$ cat config.mk
export PLATFORM = asap7
export DESIGN_NAME = trace_buffer_mem
export DESIGN_NICKNAME = d
export VERILOG_FILES = /design/src/rtl/dtb_pkg.sv /design/src/rtl/trb_ram.sv /design/src/rtl/trace_buffer_mem.sv
export SDC_FILE = /design/constraint.sdc
export NUM_CORES = 1
export LEC_CHECK = 0
export BUFFER_PORTS_ARGS = -buffer_cell BUFx2_ASAP7_75t_R
export CORE_ASPECT_RATIO = 1.75
export CORE_MARGIN = 0.75
export CORE_UTILIZATION = 55
export CORNER = WC
export CTS_BUF_LIST = BUFx4_ASAP7_75t_R BUFx8_ASAP7_75t_R
export CTS_CLUSTER_DIAMETER = 15
export DETAILED_ROUTE_END_ITERATION = 6
export PLACE_DENSITY = 0.74
export SLEW_MARGIN = 20
export SYNTH_ARGS = -nofsm -noshare
export SYNTH_HDL_FRONTEND = slang
export SYNTH_SLANG_ARGS = --single-unit
$ cat constraint.sdc
# times in ps, capacitances in fF
create_clock -name CLK_I -period 630 [get_ports CLK_I]
set_input_delay 126 -clock CLK_I [delete_from_list [all_inputs] [get_ports CLK_I]]
set_output_delay 126 -clock CLK_I [all_outputs]
set_load 2 [all_outputs]
$ cat src/rtl/dtb_pkg.sv
// Shared types and geometry for the trace buffer memory: word/address widths,
// the FSM state encoding and the modulo pointer increment.
package dtb_pkg;

  localparam int TRB_WIDTH      = 32;
  localparam int TRB_ADDR_WIDTH = 4;
  localparam int TRB_DEPTH      = 2 ** TRB_ADDR_WIDTH;

  typedef logic [TRB_ADDR_WIDTH-1:0] trb_addr_t;
  typedef logic [TRB_WIDTH-1:0]      trb_word_t;

  typedef enum logic [1:0] {
    ST_IDLE  = 2'd0,
    ST_CLEAR = 2'd1,
    ST_RUN   = 2'd2
  } mem_state_t;

  // Pointers have no carry bit, so the increment wraps at TRB_DEPTH.
  function automatic trb_addr_t ptr_inc(input trb_addr_t ptr);
    return ptr + TRB_ADDR_WIDTH'(1);
  endfunction

endpackage

$ cat src/rtl/trb_ram.sv
// Single-port trace storage: synchronous write, registered synchronous read.
// The read register resets to zero; the array itself holds no reset.
module trb_ram
  import dtb_pkg::*;
(
  input  logic      clk_i,
  input  logic      rst_ni,
  input  logic      we_i,
  input  logic      re_i,
  input  trb_addr_t addr_i,
  input  trb_word_t wdata_i,
  output trb_word_t rdata_o
);

  trb_word_t mem_q [TRB_DEPTH];
  trb_word_t rdata_q;

  // NOTE: the array has no reset branch so it maps onto RAM macros; contents
  // are initialised by the clear sweep instead.
  always_ff @(posedge clk_i) begin
    if (we_i) begin
      mem_q[addr_i] <= wdata_i;
    end
  end

  always_ff @(posedge clk_i or negedge rst_ni) begin
    if (!rst_ni) begin
      rdata_q <= '0;
    end else if (re_i) begin
      rdata_q <= mem_q[addr_i];
    end
  end

  assign rdata_o = rdata_q;

endmodule

$ cat src/rtl/trace_buffer_mem.sv
// Trace buffer memory controller: post-reset clear sweep, alternating write/read
// turns and registered full/empty flags. Clear sweep built only with TRB_MEM_CLEAR_EN.
module trace_buffer_mem
  import dtb_pkg::*;
#(
  parameter logic [TRB_WIDTH-1:0] INIT_VALUE = '0
) (
  input  logic                      CLK_I,
  input  logic                      RST_NI,
  input  logic                      CLEAR_I,
  output logic                      BUSY_O,
  output logic                      RW_TURN_O,
  input  logic                      WRITE_I,
  output logic                      WRITE_ALLOW_O,
  output logic                      READ_ALLOW_O,
  input  logic [TRB_ADDR_WIDTH-1:0] WRITE_PTR_I,
  input  logic [TRB_WIDTH-1:0]      DMEM_I,
  input  logic [TRB_ADDR_WIDTH-1:0] READ_PTR_I,
  output logic [TRB_WIDTH-1:0]      DMEM_O,
  output logic                      WRITE_DROP_O
);

  mem_state_t state_q, state_d;
  logic       busy_q, busy_d;
  logic       rw_turn_q, rw_turn_d;
  logic       write_allow_q, write_allow_d;
  logic       read_allow_q, read_allow_d;
  logic       write_drop_q, write_drop_d;

  logic       run;
  logic       wr_turn;
  logic       wr_fire;
  logic       wr_drop;
  logic       rd_fire;
  logic       clr_fire;

  trb_addr_t  ram_addr;
  trb_word_t  ram_wdata;
  logic       ram_we;

`ifdef TRB_MEM_CLEAR_EN
  localparam trb_addr_t LAST_ADDR = TRB_ADDR_WIDTH'(TRB_DEPTH - 1);

  trb_addr_t  clr_addr_q, clr_addr_d;
  logic       clear_entry;
`else
  // CLEAR_I and INIT_VALUE have no function without the sweep.
  logic unused_ok;
  assign unused_ok = &{1'b0, CLEAR_I, INIT_VALUE};
`endif

  // Turn and flag decode from registered state only.
  assign run     = (state_q == ST_RUN);
  assign wr_turn = run && rw_turn_q;
  assign wr_fire = wr_turn && WRITE_I && write_allow_q;
  assign wr_drop = wr_turn && WRITE_I && !write_allow_q;
  assign rd_fire = run && !rw_turn_q;

  always_comb begin
    // NOTE: default first so every path assigns state_d and no latch is inferred.
    state_d = state_q;
    case (state_q)
      ST_IDLE: begin
`ifdef TRB_MEM_CLEAR_EN
        state_d = ST_CLEAR;
`else
        state_d = ST_RUN;
`endif
      end
`ifdef TRB_MEM_CLEAR_EN
      ST_CLEAR: begin
        if (clr_addr_q == LAST_ADDR) begin
          state_d = ST_RUN;
        end
      end
      ST_RUN: begin
        if (CLEAR_I) begin
          state_d = ST_CLEAR;
        end
      end
`else
      ST_RUN: state_d = ST_RUN;
`endif
      default: state_d = ST_IDLE;
    endcase
  end

`ifdef TRB_MEM_CLEAR_EN
  assign clr_fire     = (state_q == ST_CLEAR);
  assign clear_entry  = (state_d == ST_CLEAR) && (state_q != ST_CLEAR);
  assign clr_addr_d   = clr_fire ? clr_addr_q + TRB_ADDR_WIDTH'(1) : '0;
  assign write_drop_d = clear_entry ? 1'b0 : (write_drop_q | wr_drop);
`else
  assign clr_fire     = 1'b0;
  assign write_drop_d = write_drop_q | wr_drop;
`endif

  // Outputs are registered against the next state so they align with state_q.
  assign busy_d        = (state_d != ST_RUN);
  assign rw_turn_d     = (state_d == ST_RUN) && (run ? !rw_turn_q : 1'b1);
  assign write_allow_d = (state_d == ST_RUN) && (ptr_inc(WRITE_PTR_I) != READ_PTR_I);
  assign read_allow_d  = (state_d == ST_RUN) && (READ_PTR_I != WRITE_PTR_I);

  always_ff @(posedge CLK_I or negedge RST_NI) begin
    if (!RST_NI) begin
      state_q       <= ST_IDLE;
      busy_q        <= 1'b1;
      rw_turn_q     <= 1'b0;
      write_allow_q <= 1'b0;
      read_allow_q  <= 1'b0;
      write_drop_q  <= 1'b0;
`ifdef TRB_MEM_CLEAR_EN
      clr_addr_q    <= '0;
`endif
    end else begin
      // NOTE: non-blocking so every register samples the pre-edge values.
      state_q       <= state_d;
      busy_q        <= busy_d;
      rw_turn_q     <= rw_turn_d;
      write_allow_q <= write_allow_d;
      read_allow_q  <= read_allow_d;
      write_drop_q  <= write_drop_d;
`ifdef TRB_MEM_CLEAR_EN
      clr_addr_q    <= clr_addr_d;
`endif
    end
  end

  // Single RAM port: sweep owns it during CLEAR, otherwise the turn selects the pointer.
`ifdef TRB_MEM_CLEAR_EN
  assign ram_addr  = clr_fire ? clr_addr_q : (rw_turn_q ? WRITE_PTR_I : READ_PTR_I);
  assign ram_wdata = clr_fire ? INIT_VALUE : DMEM_I;
`else
  assign ram_addr  = rw_turn_q ? WRITE_PTR_I : READ_PTR_I;
  assign ram_wdata = DMEM_I;
`endif
  assign ram_we    = wr_fire | clr_fire;

  trb_ram u_ram (
    .clk_i   (CLK_I),
    .rst_ni  (RST_NI),
    .we_i    (ram_we),
    .re_i    (rd_fire),
    .addr_i  (ram_addr),
    .wdata_i (ram_wdata),
    .rdata_o (DMEM_O)
  );

  assign BUSY_O        = busy_q;
  assign RW_TURN_O     = rw_turn_q;
  assign WRITE_ALLOW_O = write_allow_q;
  assign READ_ALLOW_O  = read_allow_q;
  assign WRITE_DROP_O  = write_drop_q;

endmodule

==> impl_metrics.yaml, run 1 <==
status:
  run_status: "complete, no violations"
placed_design:
  port-buffer-count: 79
  final_replace_weighted_congestion: 0.562
  post_place_instance_area_um2: 356
  dpl.hpwl_um: 4930
finish:
  layout_area_growth_over_synthesis_pct: 4.80
  nNetsFinal: 2866
  antenna_cells: 0
  design_area_um2: 372
  fraction_of_final_layout_cells_sized_beyond_drive_strength_1_pct: 13.2
synthesis:
  yosysMostFrequentCell: "AO21x1"
  count_of_warnings_emitted_by_yosys: 1
  async_flop_share_pct: 6.91
  synthCells: 2791
  synth_top_cell_area_share_pct: 42.1
  synth.area.top_cells: "DFFHQNx1, AO21x1, NOR2x1"
  post_synthesis_mean_instance_area_um2: 0.127
  ys_types: 33
  top_cells_by_count_synth: "AO21x1, INVx1, DFFHQNx1"
  netlist.top_cell.by_area: "DFFHQNx1"
  yosys_most_used_dff: "DFFHQNx1"
  synth.cell_area_um2: 354
  synth_seq_cells: 550
  synth-seq-area-share_pct: 46.2
power:
  power_density_mw_per_mm2: 7020
  p_leak_uw: 3.85
  ir_drop_mv: 2.32
critical_path:
  cp-start-kind: "flop"
  crit_chain: "BUFx2, NOR2x1, AO32x2, NAND3x2, BUFx3, AO21x1"
  setup.worst_path.end_class: "flop"
  cp_slowest_cell: "DFFASRHQNx1"
  cp.required_ps: 738
  timing_worst_setup_path_type: "reg -> reg"
  setup.reg_to_reg.worst_slack_ps: 28
  slowest_delay_ps: 126
  critPathMaxFanout: 17
  worst_ep_arrival_time_ps: 710
cts:
  clock_latency_ps: 132
  library_cell_used_as_clock_root_buffer: "BUFx8"
  cts.sinks: 550
  clock_path_buffers: 3
  post_cts.repair.setup_buffers: 0
  htree_levels: 2
  cts.hold.buffers_added: 0
  cts_buffers: 59
  clkTransAtPathRegs_ps: 23
  tritoncts: "done"
  cts_resized: 0
detailed_routing:
  wirelength_m2_um: 2540
  detail_route.wirelength_um: 7750
  wire_per_inst_um: 2.49
  drt_pass1_iterations: 5
  drt-vias-per-instance: 7.53
  drt_iter0_markers: 537
  wl_m3_um: 4120
  detailroute.via_count: 23400
  post-route-drc-count: 0
  drt.antenna.violating_nets: 0
  route.m4.wl_um: 769
sta:
  period_minus_slack_ps: 602
  rsz0062_at_grt: "false"
  fin_tns_setup_ps: 0
  hold_viol: 0
  maxClockFrequency_ghz: 1.66
  slew-limit-headroom_pct: 25.7
  finalCritPeriodShare_pct: 95.5
  report.final.setup_viol: 0
  max_slew.worst_pin.slew_ps: 238
  finClkSkew_ps: 9.76
  final-max-slew-violation-count: 0
global_routing:
  global_route.usage.total_pct: 12.8
  first_global_vias: 21600
  grt_pass1_wl_um: 11700
  gr-total-overflow: 0
  grt_max_degree: 47
die:
  core_area_um2: 642
  design.portCount: 81
  die_y_um: 35.1
  initial_utilization_pct: 55.2
  floorplan.rows: 124
  die_area_um2: 726
  die_w_um: 20.7
worst_hold_path:
  min_path_type: "in -> async"
run:
  max_cap_viol_count: 0
[cell families after synthesis]
family,Yosys count,synth area share [%]
other,2,0.0247
AO/OA/AOI/OAI,942,27.8
XOR/XNOR,4,0.181
flip-flops,550,46.2
buffers and inverters,748,12.3
AND/OR/NAND/NOR,545,13.5
[state kept, by name, indices dropped and copies added, names as in the netlist]
register	flops
u_ram.rdata_o	32
READ_ALLOW_O	1
WRITE_ALLOW_O	1
u_ram.mem_q	512
RW_TURN_O	1
BUSY_O	1
state_q	1
WRITE_DROP_O	1
[worst paths after layout]
check / start / to / depth (start not counted)
worst max register to register: RW_TURN_O / u_ram.mem_q[1][22] / 6
max in group asynchronous: RST_NI / u_ram.rdata_o[15] / 2
worst min register to register: u_ram.mem_q[1][26] / u_ram.mem_q[1][26] / 2
worst min-delay path: RST_NI / WRITE_DROP_O / 1
worst max-delay path: RW_TURN_O / u_ram.mem_q[1][22] / 6
min in group CLK_I: WRITE_PTR_I[2] / WRITE_ALLOW_O / 3
[stage by stage]
stage               utilization [%]  std cells  hold slack, ps  setup WS, ps  total power (µW)
finish                         57.9       3110            32.2          28.1              2610
floorplan                         -       2829            83.2           169              1920
detailed placement             55.5       3009            96.4          43.5              2010
global placement               55.5       3009            96.1          44.0              2000
CTS                            57.9       3110            28.0          40.3              2610
global route                   57.9       3110            27.3          22.8              2690
[routing by layer]
metal | track usage (%) | up-vias | part of all wire (%)
M7 | 0 | - | 0
M3 | 29.3 | 1430 | 53
M1 | - | 9083 | -
M6 | 0 | 0 | 0
M5 | 3.68 | 0 | 4.2
M2 | 26.5 | 12700 | 33
M4 | 2.08 | 215 | 9.9
[cells in the final DEF, fill, tap and decap left out, types with 25 or more instances in the layout]
cell / netlist / routed
AO221x1: 128 / 128
AO21x1: 575 / 575
BUFx3: 24 / 25
BUFx8: 0 / 68
TIEHIx1: 1 / 39
AO22x1: 141 / 141
NOR2x1: 484 / 484
BUFx4: 0 / 28
AND2x2: 31 / 31
OA21x2: 67 / 67
INVx1: 520 / 519
DFFHQNx1: 512 / 512
BUFx2: 150 / 105
DFFASRHQNx1: 38 / 38
[power breakdown]
part / total [µW] / switching [µW] / internal, µW
clock network: 618 / 270 / 348
logic: 628 / 264 / 362
registers: 1360 / 152 / 1210
total: 2610 / 685 / 1920
[worst max-delay path, delay by kind of cell, from the launching register on]
kind	cells	cell delay [ps]
buf+inv	2	178
compound gates	2	138
flops	1	126
simple gates	2	123
[final cells by class]
type | instances | area [µm²]
multi-input cells | 1491 | 147
tie cells | 40 | 1.75
repair buffers | 159 | 13.5
fillers | 3229 | 270
flip-flops and latches | 550 | 164
clock buffers | 96 | 14.8
clock inverters | 5 | 0.365
inverters | 521 | 22.8
well taps | 248 | 7.23
No activity file was read; power rests on OpenSTA's default activity.
==> run 2: changes to the inputs <==
--- a/config.mk
+++ b/config.mk
@@ -5,7 +5,7 @@
 export SDC_FILE = /design/constraint.sdc
 export NUM_CORES = 1
 export LEC_CHECK = 0
-export BUFFER_PORTS_ARGS = -buffer_cell BUFx2_ASAP7_75t_R
+export BUFFER_PORTS_ARGS = -buffer_cell BUFx4_ASAP7_75t_R
 export CORE_ASPECT_RATIO = 1.75
 export CORE_MARGIN = 0.75
 export CORE_UTILIZATION = 55
==> impl_metrics.yaml, run 2 (same netlist as run 1, synthesis figures left out) <==
status:
  run_status: "complete, no violations"
finish:
  largest_register: "u_ram.mem_q"
  largest_reg_flops: 512
  fraction_of_final_layout_cells_sized_beyond_drive_strength_1_pct: 13.6
  final_core_utilization_pct: 58.6
  antenna_cells: 0
  layout_area_growth_over_synthesis_pct: 6.17
  layout_common_cells: "AO21x1, INVx1, DFFHQNx1"
  layout.cells.most_common: "AO21x1"
  nNetsFinal: 2877
critical_path:
  critical_path.startpoint: "RW_TURN_O"
  worst_r2r_startpoint: "RW_TURN_O"
  rr_worst_depth: 7
  setup.worst_path.end_class: "flop"
  worst_ep_arrival_time_ps: 701
  cp-start-kind: "flop"
  critPathMaxFanout: 33
  setup.worst_path.end: "u_ram.rdata_o[3]"
  timing_worst_setup_path_type: "reg -> reg"
  r2r-end: "u_ram.rdata_o[3]"
  cp.required_ps: 749
  setup.reg_to_reg.worst_slack_ps: 49
cts:
  library_cell_used_as_clock_root_buffer: "BUFx8"
  cts.hold.buffers_added: 0
  clkTransAtPathRegs_ps: 23
  htree_levels: 2
  post_cts.repair.setup_buffers: 0
  tritoncts: "done"
  cts_buffers: 60
  clock_latency_ps: 131
  clock_path_buffers: 3
  cts.sinks: 550
  cts_resized: 0
power:
  p_leak_uw: 4.00
  power_density_mw_per_mm2: 7000
  ir_drop_mv: 2.38
detailed_routing:
  wire_per_inst_um: 2.48
  drt.antenna.violating_nets: 0
  post-route-drc-count: 0
  route.m4.wl_um: 803
  wl_m3_um: 4150
  drt_iter0_markers: 511
  drt_pass1_iterations: 4
  detail_route.wirelength_um: 7750
  wirelength_m2_um: 2560
  detailroute.via_count: 23500
  drt-vias-per-instance: 7.52
placed_design:
  final_replace_weighted_congestion: 0.551
  dpl.hpwl_um: 4850
  port-buffer-count: 79
global_routing:
  first_global_vias: 21700
  global_route.usage.total_pct: 12.8
  gr-total-overflow: 0
  grt_pass1_wl_um: 11700
  grt_max_degree: 50
sta:
  final-max-slew-violation-count: 0
  maxClockFrequency_ghz: 1.72
  slew-limit-headroom_pct: 19.2
  finalCritPeriodShare_pct: 92.3
  finClkSkew_ps: 9.71
  final.hold.worst_slack_ps: 31.3
  report.final.setup_viol: 0
  rsz0062_at_grt: "false"
  period_minus_slack_ps: 581
  max_slew.worst_pin.slew_ps: 259
  hold_viol: 0
  fin_tns_setup_ps: 0
die:
  floorplan.rows: 124
  core_area_um2: 642
  die_area_um2: 726
  die_w_um: 20.7
  design.portCount: 81
  initial_utilization_pct: 55.2
  die_y_um: 35.1
worst_hold_path:
  min_path_type: "in -> async"
run:
  max_cap_viol_count: 0
==> run 2: cell count changes in the layout (fill, tap and decap cells not counted), sizes merged <==
cell	change
INV	-3
BUF	+18
==> run 2: area by class of cell <==
| type | count | area [µm²] |
|---|---|---|
| tie | 40 | 1.75 |
| sequential | 550 | 164 |
| clock buffer | 104 | 15.7 |
| fill | 3235 | 265 |
| clock inverter | 2 | 0.117 |
| multi-input combinational | 1491 | 147 |
| tap | 248 | 7.23 |
| inverter | 521 | 22.8 |
| timing repair buffer | 169 | 17.7 |
==> run 2: per-stage QoR <==
step / area [µm²] / worst slack, ps / total power (µW) / instances
detailed placement: 361 / 46.1 / 2020 / 3019
global route: 376 / 35.6 / 2720 / 3125
global placement: 361 / 49.9 / 2010 / 3019
floorplan: 356 / 169 / 1920 / 2829
finish: 376 / 48.7 / 2640 / 3125
CTS: 376 / 56.3 / 2640 / 3125
==> run 2: worst min path at each step <==
stage,slack [ps],cells after the start,to
after floorplan,83,0,BUSY_O
after detailed placement,96,2,u_ram.mem_q[1][8]
final,31,1,READ_ALLOW_O
after global placement,96,2,u_ram.mem_q[1][8]
after CTS,26,1,READ_ALLOW_O
after global routing,20,1,READ_ALLOW_O
==> run 2: worst max-delay path: stages (launching register included) <==
cell and delay [ps]:
DFFASRHQNx1 137, NOR2x2 44, AO32x2 106, BUFx6f 62, AO22x1 51, AO221x1 48, AO221x1 57, OA21x2 42
==> run 2: power breakdown <==
part	internal [µW]	switching, µW
registers	1210	152
clock network	367	268
logic	373	262
==> run 2: metal layers <==
layer	track usage [%]	up-vias
M3	29.6	1408
M2	26.8	12800
M1	-	9110
M4	2.10	150
M6	0	0
M5	3.05	2
M7	0	-
==> run 3: changes to the inputs <==
--- a/config.mk
+++ b/config.mk
@@ -13,7 +13,9 @@
 export CTS_BUF_LIST = BUFx4_ASAP7_75t_R BUFx8_ASAP7_75t_R
 export CTS_CLUSTER_DIAMETER = 15
 export DETAILED_ROUTE_END_ITERATION = 6
+export GPL_TIMING_DRIVEN = 0
 export PLACE_DENSITY = 0.74
+export RECOVER_POWER = 100
 export SLEW_MARGIN = 20
 export SYNTH_ARGS = -nofsm -noshare
 export SYNTH_HDL_FRONTEND = slang
==> impl_metrics.yaml, run 3 (same netlist as run 1, synthesis figures left out) <==
status:
  run_status: "complete, no violations"
global_routing:
  grt_max_degree: 39
  gr-total-overflow: 0
  grt_pass1_wl_um: 13600
  global_route.usage.total_pct: 15.6
  first_global_vias: 22900
die:
  design.portCount: 81
  die_y_um: 35.1
  die_w_um: 20.7
  die_area_um2: 726
  floorplan.rows: 124
  initial_utilization_pct: 55.2
  core_area_um2: 642
placed_design:
  port-buffer-count: 79
  dpl.hpwl_um: 7170
  post_placement_setup_slack_ps: 13.1
  final_replace_weighted_congestion: 0.647
sta:
  final.hold.worst_slack_ps: 39.8
  finalWorstSetupSlack_ps: 10.9
  period_minus_slack_ps: 619
  fin_tns_setup_ps: 0
  finalCritPeriodShare_pct: 98.3
  rsz0062_at_grt: "false"
  maxClockFrequency_ghz: 1.62
  slew-limit-headroom_pct: 0.965
  hold_viol: 0
  report.final.setup_viol: 0
  max_slew.worst_pin.slew_ps: 317
  finClkSkew_ps: 11.5
  final-max-slew-violation-count: 0
critical_path:
  cp-start-kind: "flop"
  cp.required_ps: 732
  timing_worst_setup_path_type: "reg -> reg"
  worst_ep_arrival_time_ps: 722
  setup.worst_path.end_class: "flop"
  critPathMaxFanout: 10
power:
  p_switching_uw: 737
  power_density_mw_per_mm2: 7020
  power.clock.fraction_pct: 24.9
  sequentialPowerShare_pct: 50.1
  power.internal_uw: 1980
  design_power_total_uw: 2720
  pwr-share-comb_pct: 25.0
  switching_share_pct: 27.1
  ir_drop_mv: 2.31
  p_leak_uw: 4.23
cts:
  clock_path_buffers: 3
  post_cts.repair.setup_buffers: 0
  cts.sinks: 550
  cts.hold.buffers_added: 0
  clkTransAtPathRegs_ps: 23
  htree_levels: 2
  clock_latency_ps: 137
  cts_buffers: 60
  library_cell_used_as_clock_root_buffer: "BUFx8"
  cts_resized: 0
  tritoncts: "done"
finish:
  combined_area_of_the_multi_input_logic_cells_um2: 147
  layout_area_growth_over_synthesis_pct: 9.32
  fraction_of_final_layout_cells_sized_beyond_drive_strength_1_pct: 17.5
  nNetsFinal: 3014
  filler_cell_count: 3447
  antenna_cells: 0
  largest_register: "u_ram.mem_q"
  seq_area_um2: 164
  largest_reg_flops: 512
  layout.cells.most_common: "AO21x1"
  layout_common_cells: "AO21x1, INVx1, DFFHQNx1"
detailed_routing:
  detailroute.via_count: 25500
  drt-vias-per-instance: 7.80
  wire_per_inst_um: 2.93
  post-route-drc-count: 0
  route.m4.wl_um: 778
  wl_m3_um: 5300
  drt.antenna.violating_nets: 0
  routed.top_layer: "M7"
  drt_pass1_iterations: 4
  wirelength_m2_um: 2850
  detail_route.wirelength_um: 9590
  drt_iter0_markers: 600
run:
  max_cap_viol_count: 0
worst_hold_path:
  min_path_type: "in -> reg"
-- run 3: changes by cell type in the layout (fill, tap and decap cells not counted) --
| cell | before | now |
|---|---|---|
| INVx3 | 1 | 4 |
| BUFx8 | 70 | 80 |
| BUFx5 | 14 | 1 |
| BUFx2 | 29 | 184 |
| BUFx3 | 17 | 7 |
| INVx2 | 3 | 7 |
| AO32x1 | 0 | 6 |
| BUFx4 | 113 | 102 |
| BUFx6f | 30 | 27 |
| INVx1 | 519 | 520 |
| BUFx12f | 0 | 4 |
| AO32x2 | 8 | 2 |
| BUFx4f | 0 | 5 |
-- run 3: layout make-up --
cell class | instances | share of cell area (%)
inverters | 521 | 5.89
tie cells | 40 | 0.451
repair buffers | 79 | 2.07
clock inverters | 10 | 0.162
clock buffers | 104 | 4.24
well taps | 248 | 1.87
flip-flops and latches | 550 | 42.2
plain buffers | 227 | 5.07
multi-input cells | 1491 | 38.0
-- run 3: worst paths after layout --
check | depth (start not counted) | slack (ps) | start | endpoint
max in group asynchronous | 1 | 454 | RST_NI | BUSY_O
min reg2reg | 2 | 98 | u_ram.mem_q[1][8] | u_ram.mem_q[1][8]
max | 8 | 11 | RW_TURN_O | u_ram.rdata_o[9]
max reg2reg | 8 | 11 | RW_TURN_O | u_ram.rdata_o[9]
min in group asynchronous | 1 | 54 | RST_NI | WRITE_ALLOW_O
min | 3 | 40 | WRITE_PTR_I[2] | WRITE_ALLOW_O
-- run 3: power groups by stage --
stage | logic (µW) | clock network [µW] | registers, µW
after floorplan | 550 | 0 | 1370
after global placement | 658 | 0 | 1380
after detailed placement | 669 | 0 | 1390
after CTS | 674 | 674 | 1360
after global routing | 708 | 703 | 1380
final | 679 | 677 | 1360
-- run 3: metrics by stage --
stage,instance area (µm²),cells,utilization (%)
finish,388,3270,60.4
global route,388,3270,60.4
CTS,389,3270,60.5
detailed placement,371,3156,57.9
global placement,371,3156,57.9
floorplan,356,2829,-
-- run 3: routing by layer --
layer	vias to the layer above	track usage [%]
M7	-	0
M6	2	0
M5	8	6.88
M4	255	2.10
M3	1639	37.3
M2	14200	28.5
M1	9391	-
-- run 3: critical path, stage by stage, from the launching register on --
cell and delay [ps]:
DFFASRHQNx1 81, BUFx2 59, AND2x4 41, AO32x1 82, BUFx3 71, BUFx2 67
AO221x1 89, AO221x1 57, OA21x2 32
